==> src/rtl/regfile_ctrl.sv <==
// regfile_ctrl: sequences single commands (LOADI, MOV, ADD, NOT) against an
// external 8x16 register file with a combinational read port.
// Each command reads its operands one per cycle, then writes the result once.
// Optional build macro: REGCTRL_STATUS_EN adds the Z/N/C status flag outputs.
module regfile_ctrl (
    input  logic        clk,
    input  logic        reset,
    input  logic        in_valid,
    output logic        in_ready,
    input  logic [1:0]  op,
    input  logic [2:0]  rd,
    input  logic [2:0]  rs,
    input  logic [2:0]  rt,
    input  logic [15:0] imm,
    output logic        done,
    output logic        busy,
    output logic [2:0]  rf_readnum,
    output logic [2:0]  rf_writenum,
    output logic        rf_write,
    output logic [15:0] rf_data_in,
    input  logic [15:0] rf_data_out
`ifdef REGCTRL_STATUS_EN
    ,
    output logic        flag_z,
    output logic        flag_n,
    output logic        flag_c
`endif
);

    localparam logic [1:0] OP_LOADI = 2'b00;
    localparam logic [1:0] OP_MOV   = 2'b01;
    localparam logic [1:0] OP_ADD   = 2'b10;
    localparam logic [1:0] OP_NOT   = 2'b11;

    typedef enum logic [1:0] {
        S_IDLE = 2'd0,
        S_RDA  = 2'd1,
        S_RDB  = 2'd2,
        S_WR   = 2'd3
    } state_t;

    state_t      state_q;
    logic        ready_q;
    logic        write_q;
    logic [2:0]  readnum_q;
    logic [1:0]  op_q;
    logic [2:0]  rd_q;
    logic [2:0]  rs_q;
    logic [2:0]  rt_q;
    logic [15:0] imm_q;
    logic [15:0] a_q;
    logic [15:0] b_q;
    logic [15:0] result_d;

`ifdef REGCTRL_STATUS_EN
    logic [16:0] sum_d;
    logic        flag_z_q;
    logic        flag_n_q;
    logic        flag_c_q;
`else
    logic [15:0] sum_d;
`endif

    // Operand sum; the carry bit only exists when the status flags are built.
    always_comb begin
`ifdef REGCTRL_STATUS_EN
        sum_d = {1'b0, a_q} + {1'b0, b_q};
`else
        sum_d = a_q + b_q;
`endif
    end

    // Write data chosen from the latched opcode and the captured operands.
    always_comb begin
        result_d = imm_q;
        case (op_q)
            OP_LOADI: result_d = imm_q;
            OP_MOV:   result_d = a_q;
            OP_ADD:   result_d = sum_d[15:0];
            OP_NOT:   result_d = ~a_q;
            default:  result_d = imm_q;
        endcase
    end

    // Command FSM: state, registered handshake/strobe outputs, command latches and operand capture.
    always_ff @(posedge clk or posedge reset) begin
        if (reset) begin
            state_q   <= S_IDLE;
            ready_q   <= 1'b1;
            write_q   <= 1'b0;
            readnum_q <= 3'd0;
            op_q      <= 2'd0;
            rd_q      <= 3'd0;
            rs_q      <= 3'd0;
            rt_q      <= 3'd0;
            imm_q     <= 16'd0;
            a_q       <= 16'd0;
            b_q       <= 16'd0;
        end else begin
            case (state_q)
                S_IDLE: begin
                    if (in_valid && ready_q) begin
                        op_q    <= op;
                        rd_q    <= rd;
                        rs_q    <= rs;
                        rt_q    <= rt;
                        imm_q   <= imm;
                        ready_q <= 1'b0;
                        if (op == OP_LOADI) begin
                            state_q   <= S_WR;
                            write_q   <= 1'b1;
                            readnum_q <= 3'd0;
                        end else begin
                            state_q   <= S_RDA;
                            write_q   <= 1'b0;
                            readnum_q <= rs;
                        end
                    end
                end
                S_RDA: begin
                    a_q <= rf_data_out;
                    if (op_q == OP_ADD) begin
                        state_q   <= S_RDB;
                        readnum_q <= rt_q;
                    end else begin
                        state_q   <= S_WR;
                        write_q   <= 1'b1;
                        readnum_q <= 3'd0;
                    end
                end
                S_RDB: begin
                    b_q       <= rf_data_out;
                    state_q   <= S_WR;
                    write_q   <= 1'b1;
                    readnum_q <= 3'd0;
                end
                S_WR: begin
                    state_q   <= S_IDLE;
                    write_q   <= 1'b0;
                    ready_q   <= 1'b1;
                    readnum_q <= 3'd0;
                end
                default: begin
                    state_q   <= S_IDLE;
                    write_q   <= 1'b0;
                    ready_q   <= 1'b1;
                    readnum_q <= 3'd0;
                end
            endcase
        end
    end

`ifdef REGCTRL_STATUS_EN
    // Status flags update only on the edge that commits the write, otherwise they hold.
    always_ff @(posedge clk or posedge reset) begin
        if (reset) begin
            flag_z_q <= 1'b0;
            flag_n_q <= 1'b0;
            flag_c_q <= 1'b0;
        end else if (state_q == S_WR) begin
            flag_z_q <= (result_d == 16'd0);
            flag_n_q <= result_d[15];
            flag_c_q <= (op_q == OP_ADD) ? sum_d[16] : 1'b0;
        end
    end

    assign flag_z = flag_z_q;
    assign flag_n = flag_n_q;
    assign flag_c = flag_c_q;
`endif

    assign in_ready    = ready_q;
    assign busy        = ~ready_q;
    assign done        = write_q;
    assign rf_write    = write_q;
    assign rf_readnum  = readnum_q;
    assign rf_writenum = rd_q;
    assign rf_data_in  = result_d;

endmodule

==> config.mk <==
export PLATFORM = ihp-sg13g2
export DESIGN_NAME = regfile_ctrl
export DESIGN_NICKNAME = d
export VERILOG_FILES = /design/src/rtl/regfile_ctrl.sv
export SDC_FILE = /design/constraint.sdc
export NUM_CORES = 1
export LEC_CHECK = 0
export ABC_CLOCK_PERIOD_IN_PS = 2470
export BUFFER_PORTS_ARGS = -buffer_cell sg13g2_buf_2
export CAP_MARGIN = 10
export CORE_UTILIZATION = 40
export CTS_CLUSTER_DIAMETER = 200
export CTS_CLUSTER_SIZE = 4
export DETAILED_ROUTE_END_ITERATION = 6
export PLACE_DENSITY_LB_ADDON = 0.05
export SLEW_MARGIN = 10
export SYNTH_ARGS = -nofsm -noshare
export SYNTH_HDL_FRONTEND = slang
export SYNTH_SLANG_ARGS = --single-unit
==> constraint.sdc <==
create_clock -name clk -period 2.47 [get_ports clk]
set_input_delay 0.494 -clock clk [delete_from_list [all_inputs] [get_ports clk]]
set_output_delay 0.494 -clock clk [all_outputs]
set_load 0.05 [all_outputs]
* Yosys cells after proc, flatten, opt, wreduce, memory -nomap -nowiden
Cells that the tools add are included.
** Storage, ports and cells
- Flip-flop bits (word level) :: 63
- Output and inout port bits :: 26
- Word-level logic and storage cells :: 45
- Input port bits :: 46
** Operators by class
- $add $sub $neg :: 1
- Mux-type cells :: 15
- Bitwise gates (word level) :: 2
- Reductions and logical operators :: 9
- Eq/ne operators :: 8
** Operators by type and width (count)
- case mux 16 bit (4 select lines) :: 1
- adder 16 bit :: 1
- inverter 16 bit :: 1
- two-way mux 3 bit :: 3
- case mux 3 bit (3 select lines) :: 1
- == test 2 bit, second input constant :: 4
- case mux 2 bit (4 select lines) :: 1
- zero test 2 bit :: 3
- AND reduction 2 bit :: 3
- two-way mux 1 bit :: 5
- == test 2 x 1 -> 1 bit, second input constant :: 2
- two-way mux 2 bit :: 2
- != test 2 bit, second input constant :: 2
- case mux 1 bit (4 select lines) :: 1
- case mux 1 bit (2 select lines) :: 1
- nonzero test 2 bit :: 1
- OR reduction 2 bit :: 1
- logical AND 1 bit :: 1
- inverter 1 bit :: 1

* Longest topological paths before layout
Gate-level depths: netlist (run 1).
- Depth after elaboration :: 4
- Mapped depth :: 12
- Gate-level depth less buffers :: 9

* Worst setup path after synthesis (run 1)
Ideal clock, no wire load.
- Kind :: reg2out
- From :: reg a_q[0]
- To :: out rf_data_in[15]
- Required time :: 1976 ps
- Buffers on the path :: 2
- Arrival time :: 1890 ps
- Slack :: 86 ps
- Cell stages (with the launch flop) :: 12
- Cells stage by stage :: dfrbpq_1 -> a22oi_1 -> o21ai_1 -> a21oi_2 -> a221oi_1 -> buf_4 -> a221oi_1 -> buf_2 -> or4_1 -> nand4_1 -> mux2_1 -> a221oi_1
** Between the ends
- Word-level cells in the longest chain between the ends :: 2
** RTL lines
- start, declared :: line 51 : logic [15:0] a_q;
- start signal, assigned :: line 121 : a_q <= rf_data_out;
- adder 16 bit :: line 69 : sum_d = a_q + b_q;
- case mux 16 bit (4 select lines) :: line 76 : case (op_q)
- end, declared :: line 20 : output logic [15:0] rf_data_in,
Every way passes these cells.

* Final worst setup path (run 1)
- From :: reg b_q[1]
- To :: out rf_data_in[9]
** Between the ends
- Word-level cells in the longest chain between the ends :: 2
** RTL lines
- start, declared :: line 52 : logic [15:0] b_q;
- start signal, assigned :: line 132 : b_q <= rf_data_out;
- adder 16 bit :: line 69
- case mux 16 bit (4 select lines) :: line 76
Every way passes these cells.

==> metrics, run 1 <==
Max-Cap Viols=0; clk root buf=buf_4; share of layout cells above drive strength 1=0.2167; dpl cells=471; pins over their fanout limit=1; failing checks=fanout limit, setup timing; busiest layer in global routing=Metal2; Initial Util=0.4136; post-DP HPWL=10.42 mm; worst hold path type=reg -> reg; crit path to=rf_data_in[9]; antenna viol nets, final=0; TritonCTS clock tree=built; Max-slew headroom=0.8776; Syn Nets=446; diode count=0; Least-Margin Pin Slew=306.8 ps; die area=0.02796 mm^2; largest net degree at the start of global routing=17; Die H=167.2 um; critical path launch point=b_q[1]; RSZ-0062 raised after global routing=true; global-route wire length before repair=21.28 mm; Layout area overhead=15.96%; WL/cell=27.00 um; Ports=72; crit-path max FO=4; Rows=34; Post-Syn Area=0.006991 mm^2; Hold Slack=304.4 ps; drt pass-1 iters=4; # setup viols final=5; grt Metal2 use=0.1679; setup slack, reg-to-reg=1210 ps; Post-Layout Cell Count=503; Max Freq=0.3973 GHz; CP peak stage delay=230 ps; Reg area=0.003092 mm^2; number of global-route vias before repair=3,232; Hold Buf Count CTS=0; n_taps=0; sequential area share after synthesis=0.4415; synth unique cells=33; Mapped Avg Cell Area=17.48 um^2; initial antenna violation count=0; multi-input logic area=0.003384 mm^2; Routed WL=13.58 mm; Core Area=0.01690 mm^2; dpl ws=101.1 ps; H-tree depth=4; pwr dens=277.7 mW/mm^2; CP arrival=2020 ps; Final #Nets=550; final hold violations=0; critical path class=reg -> out; critical path's slowest cell=a221oi_1; initial drt markers=159; Tmin final=2517 ps; Worst-Skew Late Latency=340 ps; worst-path cell chain=a22oi_1 > o21ai_1 > a21oi_2 > a221oi_1 > buf_2 > buf_8 > o21ai_1 > nand3_1 > a221oi_1 > a21o_1 > and4_1 > buf_8; Die W=167.2 um; port bufs=71; worst r2r dst=rf_readnum[0]; Seq cells post-synth=63; GR Layer Usage Metal3=0.1093; Post-Route Skew=10.81 ps; DRC errors left=0; Critical Path RT=1980 ps; status=finished, violations left; post-route cell area=0.008107 mm^2; TritonCTS Buffers=17; Ys Warns=1; drt via density=5.934; count of pins over their slew limit=0; final core utilization=0.4796; CTS clock-pin slew for the worst setup and hold paths=30 ps; Vias=2,985; clock buffer depth=2; Syn Inst Count=400; Crit Reg-Reg Startpoint=op_q[0]; grt total ovfl=0; CTS sink cnt=63; Tot GR Track Use=0.06766; crit end category=primary output; maximum VDD drop=5.090 mV; power consumption=2.251 mW; Fillers=1,021; Metal4 Use GR=0; Area after DPL=0.007425 mm^2; setup TNS=-134.0 ps; GPL Wtd Cong=0.5079; fin crit share=1.019; LEAKAGE=591.5 nW; PnR worst setup slack=-47.19 ps; ys flop type=dfrbpq_1; Reg2Reg Depth=6; crit start category=flip-flop
==> cell families after synthesis <==
family | count (synthesis) | share of synthesized area
DFF | 63 | 0.4415
AOI/OAI and AO/OA | 78 | 0.1131
muxes | 66 | 0.1718
and+or+nand+nor | 120 | 0.1511
xor gates and xnor gates | 20 | 0.04153
buffers and inverters | 53 | 0.08098
==> worst min-delay path by stage <==
stage	from	endpoint	slack, ps	depth (start not counted)
floorplan	imm_q[15]	imm_q[15]	300	1
global placement	rf_readnum[1]	rf_readnum[1]	290	2
detailed placement	rf_readnum[0]	rf_readnum[0]	300	2
global route	rf_data_out[4]	b_q[4]	300	3
finish	rf_readnum[0]	rf_readnum[0]	300	2
CTS	rf_readnum[0]	rf_readnum[0]	310	2
==> power breakdown <==
part	total (mW)	internal, mW	switching, mW
sequential	1.38	1.37	0.0113
combinational	0.0888	0.0435	0.0453
clock	0.780	0.489	0.290
==> what timing repair did <==
action / CTS / global route
setup endpoints to repair: 9 / 11
pin swaps: 14 / 14
gates resized for setup: 16 / 14
setup buffers: 12 / 2
==> critical path: cells and delay by family (launching register included) <==
| family | cells | cell delay (ps) |
|---|---|---|
| flip-flops | 1 | 200 |
| AND/OR/NAND/NOR | 2 | 310 |
| buffers and inverters | 3 | 290 |
| AO/OA/AOI/OAI | 7 | 880 |
==> metal layers <==
| layer | up-vias | wire [um] |
|---|---|---|
| Metal5 | - | 0 |
| Metal4 | 0 | 149 |
| Metal3 | 21 | 6176 |
| Metal2 | 1325 | 7253 |
| Metal1 | 1639 | - |
==> placed cells by master (no fill, tap or decap), drive strengths merged <==
cell type | synthesis | layout
nand4 | 3 | 3
dfrbpq | 63 | 63
a21o | 10 | 10
nor3 | 7 | 7
a221oi | 5 | 5
a21oi | 26 | 26
xnor2 | 12 | 12
or3 | 3 | 3
inv | 17 | 18
and4 | 4 | 4
xor2 | 8 | 8
or4 | 2 | 2
and2 | 7 | 7
nand3b | 6 | 6
and3 | 2 | 2
a22oi | 8 | 8
or2 | 4 | 4
nor2 | 33 | 33
buf | 36 | 138
o21ai | 29 | 29
nand3 | 8 | 8
nand2b | 4 | 4
nor2b | 6 | 6
mux2 | 66 | 66
nand2 | 31 | 31
==> registers in the layout, summed over array words and instances (netlist names) <==
| name | flops |
|---|---|
| a_q | 16 |
| rf_writenum | 3 |
| state_q | 2 |
| done | 1 |
| b_q | 16 |
| in_ready | 1 |
| rt_q | 3 |
| op_q | 2 |
| rf_readnum | 3 |
| imm_q | 16 |
==> cell usage after synthesis (2+ instances only) <==
master / count / area (um^2)
mux2_1: 64 / 1161
dfrbpq_1: 63 / 3086
nor2_1: 32 / 232.2
nand2_1: 31 / 225.0
o21ai_1: 29 / 263.1
a21oi_1: 25 / 226.8
buf_1: 22 / 159.7
inv_1: 17 / 92.53
xnor2_1: 12 / 174.2
a21o_1: 10 / 127.0
a22oi_1: 8 / 86.79
nand3_1: 8 / 72.58
xor2_1: 8 / 116.1
and2_1: 7 / 63.50
nor3_1: 7 / 63.50
buf_8: 6 / 141.5
nand3b_1: 6 / 76.20
nor2b_1: 6 / 54.43
a221oi_1: 5 / 72.58
buf_4: 5 / 72.58
and4_1: 4 / 58.06
nand2b_1: 4 / 36.29
nand4_1: 3 / 32.66
or2_1: 3 / 27.22
or3_1: 3 / 38.10
and3_1: 2 / 25.40
buf_16: 2 / 90.72
mux2_2: 2 / 39.92
or4_1: 2 / 29.03
==> cell type report <==
type,count,area share
Multi-Input combinational cell,284,0.4174
Timing Repair Buffer,121,0.1408
Clock buffer,17,0.04834
Inverter,17,0.01141
Sequential cell,63,0.3814
Clock inverter,1,0.0006714
(Power assumes the default switching activity.)
==> run 2, diff against run 1 <==
- ABC_AREA: unset -> 1
- RECOVER_POWER: unset -> 50
==> run 2 against run 1 <==
The flow still finishes with violations (fanout limit, setup timing); final cell count up 8.2%; final area down 3.0%; critical path depth up 10; worst hold slack worse by 9.2 ps; global-route usage up 0.52 points; wire length down 3.6%; sequential cell count unchanged; synthesized area down 12%; non-clock buffer count up 22; count of clock-buffer cells in the layout unchanged; sequential share of layout area up 1.2 points; synthesized cell count down 1.0%; largest cell class is now registers.
==> metrics, run 2 <==
Post-Syn Area=0.006176 mm^2 (-12%); WL/cell=24.06 um (-11%); Initial Util=0.4123 (-0.001283); drt pass-1 iters=4 (unchanged); number of global-route vias before repair=3,265 (+1.0%); Least-Margin Pin Slew=412.9 ps (+106.1 ps); Top Metal Used=Metal4; share of layout cells above drive strength 1=0.2390 (+0.02227); H-tree depth=4 (unchanged); critical path class=reg -> out; Syn Nets=442 (-0.90%); CTS clock-pin slew for the worst setup and hold paths=30 ps (about the same); CP arrival=2190 ps (+170 ps); pins over their fanout limit=1 (unchanged); clock buffer depth=2 (unchanged); most frequent cell after synthesis=nand2_1; Die H=159.3 um (-4.7%); Layout area overhead=27.32%; most common cell after layout, fill and taps aside=nand2_1; RSZ-0062 raised after global routing=true; Metal4 WL post-DR=326 um (+120%); post-DP HPWL=9.724 mm (-6.7%); initial drt markers=183 (+15%); dpl ws=79.45 ps (-21.65 ps); clk root buf=buf_4; crit-path max FO=2 (-2); count of pins over their slew limit=0 (unchanged); PnR worst setup slack=-218.2 ps (-171.0 ps); Post-Route Skew=2.435 ps (-8.370 ps); Tmin final=2688 ps (+171.0 ps); CTS sink cnt=63 (unchanged); synth unique cells=24 (-27%); WL Metal2=6.615 mm (-8.8%); Max-slew headroom=0.8353 (-0.04230); Vias=3,101 (+3.9%); final hold violations=0 (unchanged); initial antenna violation count=0 (unchanged); Hold Buf Count CTS=0 (unchanged); Reg area=0.003094 mm^2 (about the same); DR WL Metal3=6.148 mm (-0.45%); most area-hungry cell type in the Yosys netlist=dfrbpq_1; Routed WL=13.09 mm (-3.6%); worst hold path type=reg -> reg; fin crit share=1.088 (+0.06924); diode count=0 (unchanged); most frequent cells in the layout=87 x nand2_1, 72 x buf_2, 59 x dfrbpq_1, 59 x buf_1, 48 x inv_1; Ys Warns=1 (unchanged); Max Freq=0.3720 GHz (-6.4%); most instantiated cells after synthesis=91 x nand2_1, 63 x dfrbpq_1, 47 x inv_1; Largest regs=a_q x16, b_q x16, imm_q x16; antenna viol nets, final=0 (unchanged); status=finished, violations left; Core Area=0.01498 mm^2 (-11%); Max-Cap Viols=0 (unchanged); Syn Inst Count=396 (-1.0%); die area=0.02536 mm^2 (-9.3%); GPL Wtd Cong=0.4975 (-2.0%); synth top area cells=dfrbpq_1 50%, nand2_1 11%, mux2_1 9.7%, inv_1 4.1%, o21ai_1 4.1%; ys flop type=dfrbpq_1; Die W=159.3 um (-4.7%); sequential area share after synthesis=0.4997 (+0.05825); Seq cells post-synth=63 (unchanged); Rows=32 (-5.9%); grt total ovfl=0 (unchanged); largest net degree at the start of global routing=17 (unchanged); multi-input logic area=0.002762 mm^2 (-18%); drt via density=5.700 (-3.9%); crit end category=primary output; port bufs=71 (unchanged); Ports=72 (unchanged); n_taps=0 (unchanged); Tot GR Track Use=0.07284 (+0.005183); Critical Path RT=1980 ps (about the same); Mapped Avg Cell Area=15.60 um^2 (-11%); TritonCTS Buffers=17 (unchanged); DRC errors left=0 (unchanged); crit start category=flip-flop; failing checks=fanout limit, setup timing; TritonCTS clock tree=built; # setup viols final=7 (+2); Final #Nets=591 (+7.5%); top cell type's share of synthesized area=0.4997 (+0.05825); Worst-Skew Late Latency=330 ps (about the same); global-route wire length before repair=20.96 mm (-1.5%); Fillers=907 (-11%)
==> run 2: cell types whose count changed in the layout (fill, tap and decap cells not counted), moves of 9 or more <==
cell     before  now
a21o_1       10    1
buf_1        45   59
buf_2        63   72
inv_1        18   48
mux2_1       64   33
nand2_1      31   87
nand2_2       0   16
nand3_1       8   27
nor2_1       31   15
xnor2_1      12    0
==> run 2: cell families after synthesis <==
| group | count (synthesis) | synth area share |
|---|---|---|
| AND/OR/NAND/NOR | 176 | 0.2418 |
| XOR/XNOR | 4 | 0.009401 |
| flip-flops | 63 | 0.4997 |
| multiplexers | 33 | 0.09695 |
| buffers and inverters | 60 | 0.05788 |
| AO/OA/AOI/OAI | 60 | 0.09423 |
==> run 2: worst max-delay path, stage by stage, from the launching register on <==
cell and delay, ps:
dfrbpq_2 190, nand2_2 60, o21ai_1 140, buf_1 110, nand2_2 50, nand2_2 40, nand2_2 50, nand3_1 70
nand3_1 120, nand2_2 50, nand3_1 100, nand2_2 50, nand3_1 130, nand2_2 60, nand3_1 100, nand2_2 50
nand3_1 110, nand2_2 60, nand2_2 50, nand2_2 30, nand3_1 80, nand2_2 60, buf_8 90
==> run 2: what timing repair did <==
item,4_1_cts,5_1_grt
setup endpoints to repair,6,10
resized for setup,22,23
setup buffers,62,6
pin swaps,5,7
==> run 2: final timing paths <==
check | start | to | slack (ps) | cells past startpoint
worst max-delay path | b_q[0] | rf_data_in[15] | -220 | 22
worst min-delay path | rf_readnum[2] | rf_readnum[2] | 300 | 2
worst max register to register | op_q[1] | rf_readnum[0] | 1260 | 5
worst min register to register | rf_readnum[2] | rf_readnum[2] | 300 | 2
max in group asynchronous | reset | a_q[12] | 1310 | 5
min in group asynchronous | reset | rf_writenum[1] | 470 | 2
==> run 2: per-layer routing <==
layer | global-route usage | vias to the layer above
Metal5 | 0 | -
Metal2 | 0.1752 | 1395
Metal1 | - | 1650
Metal4 | 0.001244 | 0
Metal3 | 0.1212 | 56
==> run 2: final cells by class <==
type,instances,area share
sequential,63,0.3934
multi-input combinational,273,0.3512
timing repair buffer,143,0.1724
clock buffer,17,0.04984
inverter,47,0.03253
clock inverter,1,0.0006922
==> run 2: through the flow <==
step | setup TNS, ps | std cells | area, um^2 | hold WS (ps) | util
2_1_floorplan | 0 | 396 | 6176 | 278.9 | -
3_3_place_gp | 0 | 481 | 6918 | 278.3 | 0.4618
3_5_place_dp | 0 | 481 | 6918 | 284.0 | 0.4618
4_1_cts | -548.9 | 561 | 7878 | 293.5 | 0.5259
5_1_grt | -2643 | 544 | 7864 | 304.8 | 0.5250
6_report | -1002 | 544 | 7864 | 295.2 | 0.5250
Power of run 2 is not shown: default switching activity piles up to over one toggle a cycle in this logic, so the estimate is an artifact.
==> run 3, diff against run 2 <==
==> constraint.sdc (replaced) <==
create_clock -name clk -period 2.47 [get_ports clk]
set_input_delay 0.3705 -clock clk [delete_from_list [all_inputs] [get_ports clk]]
set_output_delay 0.3705 -clock clk [all_outputs]
set_load 0.05 [all_outputs]
==> run 3 against run 2 <==
The flow still finishes with violations (fanout limit, setup timing); sequential cell count is the same; global-route usage shrank 0.085 points; setup slack gained 180 ps; critical path depth is the same; non-clock buffer count is the same; final area shrank 1.4%; wire length shrank 1.7%; first-iteration DRC count shrank 14%; clock skew is essentially flat; die area is the same; sequential share of layout area grew 0.56 points; critical path type unchanged.
==> metrics, run 3 (same netlist as run 2, synthesis figures left out) <==
Reg2Reg Depth=6 (+1); diode count=0 (unchanged); Worst-Skew Late Latency=330 ps (about the same); Post-Layout Cell Count=544 (unchanged); Die H=159.3 um (unchanged); GPL Wtd Cong=0.4985 (+0.20%); share of layout cells above drive strength 1=0.2077 (-0.03125); clk root buf=buf_4; Least-Margin Pin Slew=328.1 ps (-84.80 ps); delay-heaviest family, CP=simple AND/OR/NAND/NOR gates; largest net degree at the start of global routing=17 (unchanged); Rows=32 (unchanged); grt total ovfl=0 (unchanged); crit start category=flip-flop; worst r2r dst=a_q[5]; setup slack, reg-to-reg=1290 ps (+30 ps); worst-path cell chain=nand2_2 > o21ai_1 > buf_1 > nand2_2 > nand2_2 > nand2_2 > nand3_1 > nand3_1 > nand2_2 > nand3_1 > nand2_2 > nand3_1 > nand2_2 > nand3_1 > nand2_2 > nand3_1 > nand2_2 > nand2_2 > nand2_2 > nand3_1 > nand2_2 > buf_8; Die W=159.3 um (unchanged); Crit Reg-Reg Startpoint=state_q[0]; dpl cells=481 (unchanged); CTS clock-pin slew for the worst setup and hold paths=30 ps (about the same); initial antenna violation count=0 (unchanged); min-delay src=rf_data_out[6]; final core utilization=0.5176 (-0.007389); Post-Route Skew=2.843 ps (+0.4078 ps); Max Freq=0.3981 GHz (+7.0%); Hold Buf Count CTS=0 (unchanged); Critical Path RT=2100 ps (+120 ps); RSZ-0062 raised after global routing=true; drt via density=5.631 (-1.2%); Tot GR Track Use=0.07199 (-0.0008492); pins over their fanout limit=1 (unchanged); # setup viols final=3 (-4); busiest layer in global routing=Metal2; Ports=72 (unchanged); Final #Nets=591 (unchanged); most common cell after layout, fill and taps aside=nand2_1; grt Metal2 use=0.1730 (-0.002132); number of global-route vias before repair=3,250 (-0.46%); antenna viol nets, final=0 (unchanged); initial drt markers=158 (-14%); Tmin final=2512 ps (-176.3 ps); most frequent cells in the layout=90 x nand2_1, 70 x buf_1, 63 x buf_2; status=finished, violations left; CP peak stage delay=190 ps (about the same); WL/cell=23.67 um (-1.7%); TritonCTS clock tree=built; PnR worst setup slack=-41.92 ps (+176.3 ps); hold path cells=3 (+1); Largest regs=a_q x16, b_q x16, imm_q x16; crit end category=primary output; post-DP HPWL=9.622 mm (-1.1%); Metal4 WL post-DR=246 um (-25%); GR Layer Usage Metal3=0.1201 (-0.001085); Hold Path Sink=a_q[6]; CP dominant cell by count=nand2_2; Worst Path Buf+Inv=2 (unchanged); Vias=3,063 (-1.2%); WL Metal2=6.626 mm (+0.17%); die area=0.02536 mm^2 (unchanged); Core Area=0.01498 mm^2 (unchanged); Routed WL=12.87 mm (-1.7%); clock buffer depth=2 (unchanged); Layout area overhead=25.53%; failing checks=fanout limit, setup timing; global-route wire length before repair=20.79 mm (-0.83%); Initial Util=0.4123 (unchanged); worst hold path type=in -> reg; critical path class=reg -> out; Metal4 Use GR=0.0008883 (-0.0003553); CP arrival=2140 ps (-50 ps); Max-slew headroom=0.8692 (+0.03382); CTS sink cnt=63 (unchanged); H-tree depth=4 (unchanged); Max-Cap Viols=0 (unchanged); port bufs=71 (unchanged); final hold violations=0 (unchanged); drt pass-1 iters=4 (unchanged); DRC errors left=0 (unchanged); TritonCTS Buffers=17 (unchanged); DR WL Metal3=6.001 mm (-2.4%); count of pins over their slew limit=0 (unchanged); critical path's slowest cell=dfrbpq_2; fin crit share=1.017 (-0.07137); n_taps=0 (unchanged); crit-path max FO=3 (+1)
==> run 3: cell types whose count changed in the layout (fill, tap and decap cells not counted), moves of 3 or more <==
cell	delta
buf_2	-9
buf_4	+4
nand2_2	-3
buf_1	+11
buf_8	-6
nand2_1	+3
==> run 3: cell type report <==
class | instances | area [um^2]
Clock buffer | 17 | 391.9
Inverter | 47 | 255.8
Sequential cell | 63 | 3094
Clock inverter | 1 | 5.443
Multi-Input combinational cell | 273 | 2736
Fill cell | 879 | 7227
Timing Repair Buffer | 143 | 1270
==> run 3: how the worst max path moves through the flow <==
| stage | cells after the start | to | slack [ps] | startpoint |
|---|---|---|---|---|
| after floorplan | 17 | rf_data_in[13] | 390 | a_q[0] |
| after global placement | 21 | rf_data_in[15] | 260 | a_q[0] |
| after detailed placement | 20 | rf_data_in[15] | 220 | a_q[0] |
| after CTS | 20 | rf_data_in[15] | 4 | b_q[0] |
| after global routing | 21 | rf_data_in[14] | -230 | b_q[0] |
| final | 22 | rf_data_in[15] | -40 | b_q[0] |
==> run 3: metal layers <==
metal   vias to the layer above  part of all wire
Metal5                        -                 0
Metal4                        0             0.019
Metal3                       52              0.47
Metal2                     1359              0.51
Metal1                     1652                 -
==> run 3: stage by stage <==
| step | area [um^2] | TNS (ps) | hold WS (ps) | setup WS [ps] |
|---|---|---|---|---|
| floorplan | 6176 | 0 | 278.9 | 389.4 |
| detailed placement | 6915 | 0 | 287.0 | 218.6 |
| CTS | 7677 | 0 | 203.7 | 3.829 |
| global placement | 6915 | 0 | 280.0 | 259.3 |
| finish | 7753 | -69.35 | 214.6 | -41.92 |
| global route | 7753 | -1413 | 198.4 | -225.4 |
==> run 3: tightest hold or removal path, cell delays in order <==
cell     delay [ps]
buf_2            60
nand2_1          40
o21ai_1          40
==> run 3: timing repair <==
item	in CTS	in global routing
pin swaps	4	7
setup endpoints to repair	4	10
setup buffers	45	8
resized for setup	8	14
Power of run 3 is left out for the same reason.
